## config.mk

```make
export PLATFORM = asap7
export DESIGN_NAME = multicycle_controller
export DESIGN_NICKNAME = d
export VERILOG_FILES = /design/src/rtl/libAritimeticalControl.sv /design/src/rtl/libInstructions.sv /design/src/rtl/libControl.sv /design/src/rtl/mem_wait_timer.sv /design/src/rtl/multicycle_controller.sv
export SDC_FILE = /design/constraint.sdc
export NUM_CORES = 1
export LEC_CHECK = 0
export BUFFER_PORTS_ARGS = -buffer_cell BUFx2_ASAP7_75t_R
export CORE_MARGIN = 2
export CORE_UTILIZATION = 35
export CORNER = WC
export DETAILED_ROUTE_END_ITERATION = 10
export PLACE_DENSITY_LB_ADDON = 0.25
export SYNTH_ARGS = -nofsm -noshare
export SYNTH_HDL_FRONTEND = slang
export SYNTH_SLANG_ARGS = --single-unit
export TNS_END_PERCENT = 50
```

## constraint.sdc

```tcl
# times in ps, capacitances in fF
create_clock -name clk -period 430 [get_ports clk]
set_input_delay 21.5 -clock clk [delete_from_list [all_inputs] [get_ports clk]]
set_output_delay 21.5 -clock clk [all_outputs]
set_load 2 [all_outputs]
```

## src/rtl/libAritimeticalControl.sv

```systemverilog
// ALU control codes; FUNC tells ALU control to decode the R-type funct field.
package libAritimeticalControl;
   localparam logic [3:0] ARCTRL_ZERO = 4'd0;
   localparam logic [3:0] ARCTRL_ADD  = 4'd1;
   localparam logic [3:0] ARCTRL_SUB  = 4'd2;
   localparam logic [3:0] ARCTRL_AND  = 4'd3;
   localparam logic [3:0] ARCTRL_OR   = 4'd4;
   localparam logic [3:0] ARCTRL_XOR  = 4'd5;
   localparam logic [3:0] ARCTRL_SLT  = 4'd6;
   localparam logic [3:0] ARCTRL_LU   = 4'd7;
   localparam logic [3:0] ARCTRL_FUNC = 4'd8;
endpackage

```

## src/rtl/libInstructions.sv

```systemverilog
// MIPS primary opcode values (instruction bits [31:26]) decoded by the control unit.
package libInstructions;
   localparam logic [5:0] OP_RTYPE = 6'h00;
   localparam logic [5:0] OP_J     = 6'h02;
   localparam logic [5:0] OP_BEQ   = 6'h04;
   localparam logic [5:0] OP_BNE   = 6'h05;
   localparam logic [5:0] OP_ADDI  = 6'h08;
   localparam logic [5:0] OP_SLTI  = 6'h0A;
   localparam logic [5:0] OP_ANDI  = 6'h0C;
   localparam logic [5:0] OP_ORI   = 6'h0D;
   localparam logic [5:0] OP_XORI  = 6'h0E;
   localparam logic [5:0] OP_LUI   = 6'h0F;
   localparam logic [5:0] OP_LW    = 6'h23;
   localparam logic [5:0] OP_SW    = 6'h2B;
endpackage

```

## src/rtl/libControl.sv

```systemverilog
// Multicycle controller definitions: FSM states, trap causes and datapath mux encodings.
package libControl;
   import libInstructions::*;
   import libAritimeticalControl::*;

   typedef enum logic [3:0] {
      FETCH, DECODE, EXEC_R, EXEC_I, ALU_WB, MEM_ADDR,
      MEM_RD, MEM_WB, MEM_WR, BRANCH, JUMP, TRAP
   } ctrlState_t;

   localparam logic [1:0] TRAP_NONE    = 2'd0;
   localparam logic [1:0] TRAP_ILLEGAL = 2'd1;
   localparam logic [1:0] TRAP_TIMEOUT = 2'd2;

   localparam logic [1:0] SRCB_RT     = 2'd0;
   localparam logic [1:0] SRCB_FOUR   = 2'd1;
   localparam logic [1:0] SRCB_IMM    = 2'd2;
   localparam logic [1:0] SRCB_IMMSH2 = 2'd3;

   localparam logic [1:0] PCSRC_ALU    = 2'd0;
   localparam logic [1:0] PCSRC_ALUOUT = 2'd1;
   localparam logic [1:0] PCSRC_JUMP   = 2'd2;

   localparam logic [1:0] BR_EQ = 2'd1;
   localparam logic [1:0] BR_NE = 2'd2;

   function automatic logic [3:0] immAluOp(input logic [5:0] op);
      case (op)
         OP_ANDI: immAluOp = ARCTRL_AND;
         OP_ORI:  immAluOp = ARCTRL_OR;
         OP_XORI: immAluOp = ARCTRL_XOR;
         OP_SLTI: immAluOp = ARCTRL_SLT;
         OP_LUI:  immAluOp = ARCTRL_LU;
         default: immAluOp = ARCTRL_ADD;
      endcase
   endfunction
endpackage

```

## src/rtl/mem_wait_timer.sv

```systemverilog
// Counts consecutive not-ready cycles of a memory state; flags expiry when the
// limit is already reached and memory is still not ready.
module mem_wait_timer #(
   parameter int TIMEOUT_CYCLES = 16,
   parameter int TIMER_W = (TIMEOUT_CYCLES > 0) ? $clog2(TIMEOUT_CYCLES + 1) : 1
) (
   input  logic clk,
   input  logic reset,
   input  logic active,
   input  logic memReady,
   output logic expired
);
   logic [TIMER_W-1:0] r_count;

   always_ff @(posedge clk) begin
      if (reset || !active || memReady)
         r_count <= '0;
      else if (r_count != '1)
         r_count <= r_count + TIMER_W'(1);
   end

   assign expired = (TIMEOUT_CYCLES != 0) && active && !memReady &&
                    (r_count == TIMER_W'(TIMEOUT_CYCLES));
endmodule

```

## src/rtl/multicycle_controller.sv

```systemverilog
// Multicycle MIPS control unit: Moore FSM sequencing fetch/decode/execute/memory/
// write-back with a memory-ready handshake, wait timeout and sticky trap.
module multicycle_controller
   import libInstructions::*, libAritimeticalControl::*, libControl::*;
#(
   parameter int TIMEOUT_CYCLES = 16,
   parameter int TIMER_W = (TIMEOUT_CYCLES > 0) ? $clog2(TIMEOUT_CYCLES + 1) : 1
) (
   input  logic       clk,
   input  logic       reset,
   input  logic [5:0] opcode,
   input  logic       memReady,
   output logic       pcWrite,
   output logic [1:0] branch,
   output logic [1:0] pcSource,
   output logic       iorD,
   output logic       irWrite,
   output logic       memRead,
   output logic       memWrite,
   output logic       memToReg,
   output logic       regDst,
   output logic       regWrite,
   output logic       aluSrcA,
   output logic [1:0] aluSrcB,
   output logic [3:0] aluOp,
   output logic       instrDone,
   output logic       trap,
   output logic [1:0] trapCause
);
   ctrlState_t r_state, w_nextState;
   logic       r_trap;
   logic [1:0] r_trapCause, w_trapCause;
   logic       w_timerActive, w_expired;

   assign w_timerActive = (r_state == FETCH) || (r_state == MEM_RD) || (r_state == MEM_WR);

   mem_wait_timer #(.TIMEOUT_CYCLES(TIMEOUT_CYCLES), .TIMER_W(TIMER_W)) u_timer (
      .clk(clk), .reset(reset), .active(w_timerActive),
      .memReady(memReady), .expired(w_expired)
   );

   // Trap registers only load on the edge that enters TRAP, so they stay frozen there.
   always_ff @(posedge clk) begin
      if (reset) begin
         r_state     <= FETCH;
         r_trap      <= 1'b0;
         r_trapCause <= TRAP_NONE;
      end else begin
         r_state <= w_nextState;
         if (w_nextState == TRAP && r_state != TRAP) begin
            r_trap      <= 1'b1;
            r_trapCause <= w_trapCause;
         end
      end
   end

   always_comb begin
      w_nextState = r_state;
      w_trapCause = TRAP_NONE;
      case (r_state)
         FETCH:
            if (memReady) w_nextState = DECODE;
            else if (w_expired) begin
               w_nextState = TRAP;
               w_trapCause = TRAP_TIMEOUT;
            end
         DECODE:
            case (opcode)
               OP_RTYPE:                                        w_nextState = EXEC_R;
               OP_ADDI, OP_ANDI, OP_ORI, OP_XORI, OP_SLTI, OP_LUI: w_nextState = EXEC_I;
               OP_LW, OP_SW:                                    w_nextState = MEM_ADDR;
               OP_BEQ, OP_BNE:                                  w_nextState = BRANCH;
               OP_J:                                            w_nextState = JUMP;
               default: begin
                  w_nextState = TRAP;
                  w_trapCause = TRAP_ILLEGAL;
               end
            endcase
         EXEC_R, EXEC_I: w_nextState = ALU_WB;
         ALU_WB, MEM_WB, BRANCH, JUMP: w_nextState = FETCH;
         MEM_ADDR: w_nextState = (opcode == OP_LW) ? MEM_RD : MEM_WR;
         MEM_RD, MEM_WR:
            if (memReady) w_nextState = (r_state == MEM_RD) ? MEM_WB : FETCH;
            else if (w_expired) begin
               w_nextState = TRAP;
               w_trapCause = TRAP_TIMEOUT;
            end
         TRAP:    w_nextState = TRAP;
         default: w_nextState = FETCH;
      endcase
   end

   // Outputs are forced low during reset so nothing strobes in the reset cycle.
   always_comb begin
      pcWrite   = 1'b0;
      branch    = 2'd0;
      pcSource  = PCSRC_ALU;
      iorD      = 1'b0;
      irWrite   = 1'b0;
      memRead   = 1'b0;
      memWrite  = 1'b0;
      memToReg  = 1'b0;
      regDst    = 1'b0;
      regWrite  = 1'b0;
      aluSrcA   = 1'b0;
      aluSrcB   = SRCB_RT;
      aluOp     = ARCTRL_ZERO;
      instrDone = 1'b0;
      trap      = 1'b0;
      trapCause = TRAP_NONE;
      if (!reset) begin
         trap      = r_trap;
         trapCause = r_trapCause;
         case (r_state)
            FETCH: begin
               memRead = 1'b1;
               aluSrcB = SRCB_FOUR;
               aluOp   = ARCTRL_ADD;
               irWrite = memReady;
               pcWrite = memReady;
            end
            DECODE: begin
               aluSrcB = SRCB_IMMSH2;
               aluOp   = ARCTRL_ADD;
            end
            EXEC_R: begin
               aluSrcA = 1'b1;
               aluOp   = ARCTRL_FUNC;
            end
            EXEC_I: begin
               aluSrcA = 1'b1;
               aluSrcB = SRCB_IMM;
               aluOp   = immAluOp(opcode);
            end
            ALU_WB: begin
               regWrite  = 1'b1;
               regDst    = (opcode == OP_RTYPE);
               instrDone = 1'b1;
            end
            MEM_ADDR: begin
               aluSrcA = 1'b1;
               aluSrcB = SRCB_IMM;
               aluOp   = ARCTRL_ADD;
            end
            MEM_RD: begin
               memRead = 1'b1;
               iorD    = 1'b1;
            end
            MEM_WB: begin
               regWrite  = 1'b1;
               memToReg  = 1'b1;
               instrDone = 1'b1;
            end
            MEM_WR: begin
               memWrite  = 1'b1;
               iorD      = 1'b1;
               instrDone = memReady;
            end
            BRANCH: begin
               aluSrcA   = 1'b1;
               aluOp     = ARCTRL_SUB;
               pcSource  = PCSRC_ALUOUT;
               branch    = (opcode == OP_BNE) ? BR_NE : BR_EQ;
               instrDone = 1'b1;
            end
            JUMP: begin
               pcWrite   = 1'b1;
               pcSource  = PCSRC_JUMP;
               instrDone = 1'b1;
            end
            default: ;
         endcase
      end
   end
endmodule

```

==> results of run 1 <==
-- per-layer routing --
| metal | track usage | up-vias | wire length [um] |
|---|---|---|---|
| M1 | - | 705 | - |
| M4 | 0.0127 | 22 | 47 |
| M2 | 0.0955 | 898 | 157 |
| M3 | 0.0884 | 106 | 221 |
| M5 | 0.0178 | 0 | 20 |
| M6 | 0 | 0 | 0 |
| M7 | 0 | - | 0 |
-- synthesized netlist by cell type (all sizes together) --
cell and number:
OA211 4, INV 21, NOR2 12, AOI22 2
XNOR2 2, AO21 18, NAND2 12, OR3 13
AND3 15, OAI21 3, AND4 6, AO22 1
OR5 1, AOI21 2, AO32 1, AND2 8
DFFHQN 12, BUF 13, OA21 4, OR2 7
OA22 1, OR4 7, AND5 2, AOI211 1
-- power by group through the flow --
stage / sequential [mW] / clock [mW] / combinational (mW)
final: 0.0406 / 0.0137 / 0.131
after global routing: 0.0409 / 0.0149 / 0.138
after CTS: 0.0406 / 0.0138 / 0.123
after detailed placement: 0.0416 / 0 / 0.117
after global placement: 0.0415 / 0 / 0.117
after floorplan: 0.0389 / 0 / 0.0868
-- timing repair --
| action | in CTS | in global routing |
|---|---|---|
| setup endpoints to repair | 10 | 12 |
| gates cloned | 0 | 0 |
| resized for setup | 9 | 9 |
| hold buffers | 0 | 0 |
| pin swaps | 8 | 8 |
| setup buffers | 7 | 4 |
-- stage by stage --
stage / hold WS (ps) / area [um^2] / utilization
after floorplan: 39.1 / 17.5 / -
after global placement: 73.8 / 22.5 / 0.474
after detailed placement: 74.6 / 22.5 / 0.474
after CTS: 4.11 / 23.4 / 0.494
after global routing: 4.58 / 24.1 / 0.508
final: 4.18 / 24.1 / 0.508
-- cell families after synthesis --
| group | Yosys count | synth area share |
|---|---|---|
| AND/OR/NAND/NOR | 83 | 0.443 |
| buffers and inverters | 34 | 0.116 |
| XOR/XNOR | 2 | 0.0183 |
| AO/OA/AOI/OAI | 37 | 0.222 |
| flip-flops | 12 | 0.200 |
-- registers in the layout, summed over array words and instances (netlist names) --
name / cells
r_trap: 1
u_timer.r_count: 5
r_state: 4
r_trapCause: 2
-- cells in the final DEF, fill, tap and decap left out, drive strengths merged --
master / count
AOI21: 2
AOI211: 1
OR3: 13
DFFHQN: 12
NOR2: 12
OA21: 4
OR5: 1
OR4: 7
AOI22: 2
AND5: 2
NAND2: 12
AO32: 1
OA22: 1
OR2: 7
OA211: 4
AO22: 1
AND2: 8
AO21: 18
AND3: 15
AND4: 6
INV: 21
BUF: 75
XNOR2: 2
OAI21: 3
-- critical path, cell delays in order, from the launching register on --
cell and delay (ps):
DFFHQNx1 102, BUFx3 41, AND2x4 29, OA211x2 51, AO32x1 51, OR3x1 47
OR4x1 79, AOI22x1 28
-- area by class of cell --
class	count	area [um^2]
tap	50	1.46
inverter	21	0.991
timing repair buffer	72	5.69
multi-input combinational	122	12.2
fill	282	23.3
sequential	12	3.50
clock buffer	3	0.219
-- path summary, 6_finish.rpt --
path	from	endpoint
worst max-delay path	r_state[3]	r_trapCause[0]
worst max register to register	r_state[3]	r_trapCause[0]
worst min register to register	r_trap	r_trap
worst min-delay path	opcode[4]	r_trapCause[1]
==> results.ini, run 1 <==
[pwr]
pwr-share-comb = 0.707
switching_share = 0.404
power_frac_seq = 0.219
clockPowerShare = 0.074
power_density_nw_per_um2 = 7700
p_int_uw = 110
ir_drop_mv = 1.75
leakage_nw = 344
power_uw = 186
p_sw_uw = 74.9

[finish]
syn_to_final_growth_pct = 37.4
nNetsFinal = 241
post_route_cells_drive_above_1_share = 0.465
instances_no_fill = 280
antennaDiodeCount = 0

[clock_tree]
cts.sinks = 12
numCtsBuffers = 3
clk_latency_ps = 59
root_buffer = BUFx2
cts_tree = done
htreeDepth = 1
cts.path.max_buffers = 2
clk_pin_slew_worst_paths_ps = 34

[floorplanning]
ioPinCount = 32
core_area_um2 = 47.4
die_area_um2 = 123
die_x_um = 11.1
row_count = 25
die_h_um = 11.1
start_util = 0.370

[synthesis]
synth_area_leaders = DFFHQNx1 (20%), AO21x1 (9.0%), AND3x1 (7.5%)
synth-seq-cells = 12
yosys.cell_types.count = 29
synth_cells = 168
synth_top_area_frac = 0.200
synth_warnings = 1
synth_top_area_cell = DFFHQNx1
syn_area_per_cell_um2 = 0.104
seq_area_frac_synth = 0.200
synth.cell_area_um2 = 17.5
synth_nets = 177

[sta]
setup_viol = 4
grt_setup_unrepaired = yes
report.final.slew_viol_count = 0
finalHoldViolations = 0
period_share = 1.04
fin_crit_ps = 447
max_freq_ghz = 2.24
finalSetupTns_ps = -45.7
slew-limit-headroom = 0.742
tightest_slew_ps = 82.4
setup_slack_ps = -16.8
skew_ps = 4.11

[critical_path]
crit_type = flip-flop to flip-flop
cp_max_fo = 4
reg2reg_setup_slack_ps = -17
crit_arrival_ps = 488
start_kind = flip-flop
endpoint_kind = flip-flop
ff2ff_path_depth = 7
worstPathRequired_ps = 472

[min_path]
min_path_type = input port to flip-flop
holdPathStages = 3

[grt]
grt_pass1_vias = 1584
grtUsageTotal = 0.0443
grt_first_pass_wirelength_um = 733
grt_overflow = 0
grt_max_degree = 12

[place]
place_ws_ps = -11.1
hpwl_um = 362
place_inst = 266
gp_congestion = 0.569
port-buffer-count = 31

[route]
dr.pass1.iters = 3
finalWirelength_um = 447
drtIter0Drc = 34
antenna_left = 0
post_drt_wl_per_cell_um = 1.60
drc_errors = 0
vias = 1731
vias_per_cell = 6.18

[flow_run]
drv_cap = 0

[run_status]
violations = setup timing
status = complete, but fails checks

No activity file was read; power rests on OpenSTA's default activity.
==> run 2, diff against run 1 <==
--- a/config.mk
+++ b/config.mk
@@ -6,10 +6,11 @@
 export NUM_CORES = 1
 export LEC_CHECK = 0
 export BUFFER_PORTS_ARGS = -buffer_cell BUFx2_ASAP7_75t_R
-export CORE_MARGIN = 2
 export CORE_UTILIZATION = 35
 export CORNER = WC
+export CTS_BUF_LIST = BUFx2_ASAP7_75t_R
 export DETAILED_ROUTE_END_ITERATION = 10
+export MAX_ROUTING_LAYER = M5
 export PLACE_DENSITY_LB_ADDON = 0.25
 export SYNTH_ARGS = -nofsm -noshare
 export SYNTH_HDL_FRONTEND = slang
==> results.ini, run 2 (synthesis results as in run 1) <==
[run_status]
status = complete, but fails checks
violations = setup timing

[sta]
finalSetupTns_ps = -57.7
setup_viol = 6
fin_crit_ps = 450
period_share = 1.05
tightest_slew_ps = 81.1
max_freq_ghz = 2.22
report.final.slew_viol_count = 0
setup_slack_ps = -20.1
grt_setup_unrepaired = yes
slew-limit-headroom = 0.747
finalHoldViolations = 0
skew_ps = 4.35
timing.hold.ws_ps = 4.33

[grt]
grtUsageTotal = 0.0803
grt_pass1_vias = 1564
grt_overflow = 0
grt_max_degree = 10
grt_first_pass_wirelength_um = 660

[floorplanning]
row_count = 25
ioPinCount = 32
start_util = 0.370
core_area_um2 = 47.4
die_h_um = 9.08
die_x_um = 9.08
die_area_um2 = 82.4

[finish]
regMostFlops = u_timer.r_count
mostFrequentLayoutCells = BUFx2 (58), INVx1 (19), AO21x1 (18)
design_area_um2 = 23.7
antennaDiodeCount = 0
post_route_cells_drive_above_1_share = 0.456
instances_no_fill = 278
layout_commonest_cell = BUFx2
syn_to_final_growth_pct = 35.2
largest_reg_flops = 5
top_regs = u_timer.r_count x5, r_state x4, r_trapCause x2
fillers = 261
nNetsFinal = 238

[clock_tree]
htreeDepth = 1
numCtsBuffers = 3
clk_latency_ps = 60
cts.sinks = 12
ctsHoldBuffers = 0
root_buffer = BUFx2
cts.path.max_buffers = 2
clk_pin_slew_worst_paths_ps = 35
cts_tree = done

[route]
wl_m2_um = 170
antenna_left = 0
vias = 1677
drtIter0Drc = 7
dr.pass1.iters = 3
post_drt_wl_per_cell_um = 1.48
drc_errors = 0
vias_per_cell = 6.03
route.m4.wl_um = 22
m3_wirelength_um = 203
finalWirelength_um = 411

[critical_path]
cp_max_fo = 4
start_kind = flip-flop
path_cells = BUFx3, AND2x4, OA211x2, AO32x1, OR3x1, OR4x1, AOI22x1
crit_type = flip-flop to flip-flop
crit_family = simple AND/OR/NAND/NOR gates
endpoint_kind = flip-flop
crit_arrival_ps = 488
worstPathRequired_ps = 467
max_stage_delay_ps = 103
cp_slowest_cell = DFFHQNx1
path_buf_inv = 1

[place]
hpwl_um = 334
port-buffer-count = 31
place_ws_ps = -11.1
place_inst = 266
gp_congestion = 0.569
place_area_um2 = 22.5

[flow_run]
drv_cap = 0

[pwr]
leakage_nw = 335
power_density_nw_per_um2 = 7650
ir_drop_mv = 1.58

[min_path]
min_path_type = input port to flip-flop

run 2: cell count changes in the layout (fill, tap and decap cells not counted), sizes merged:
cell	previous run	this run
BUF	75	72
INV	21	22
run 2: worst reg2reg max path, stage by stage (launching register included):
cell	delay, ps
DFFHQNx1	103
BUFx3	41
AND2x4	28
OA211x2	51
AO32x1	51
OR3x1	47
OR4x1	76
AOI22x1	30
run 2: layout make-up:
class                           instances  area [um^2]  area share
Multi-Input combinational cell        122         12.1       0.511
Timing Repair Buffer                   69         5.35       0.226
Sequential cell                        12         3.50       0.148
Tap cell                               50         1.46      0.0615
Inverter                               21        0.991      0.0418
Clock buffer                            3        0.219     0.00923
Clock inverter                          1       0.0583     0.00246
run 2: where the power goes:
part / leakage (nW) / switching [mW] / internal [mW]
combinational: 300 / 0.0608 / 0.0659
sequential: 31.1 / 0.00452 / 0.0350
clock: 3.54 / 0.00856 / 0.00605
run 2: stage by stage:
step	total power, mW	util
3_3_place_gp	0.158	0.474
5_1_grt	0.188	0.500
2_1_floorplan	0.126	-
4_1_cts	0.177	0.491
6_report	0.181	0.500
3_5_place_dp	0.158	0.474
run 2: worst paths after layout:
check              from              to  slack (ps)  cells past startpoint
max          r_state[3]  r_trapCause[1]         -20                      7
min reg2reg      r_trap          r_trap          81                      1
min           opcode[4]  r_trapCause[1]           4                      3
max reg2reg  r_state[3]  r_trapCause[1]         -20                      7
run 2: metal layers:
metal	track usage	part of all wire
M2	0.140	0.41
M3	0.129	0.49
M4	0.0124	0.054
M5	0.0141	0.034
M6	-	0
M7	-	0
run 2: timing repair:
item	CTS	global route
endpoints found under the setup margin	11	11
cloned	0	0
setup buffers	5	3
resized for setup	5	8
pin swaps	0	7
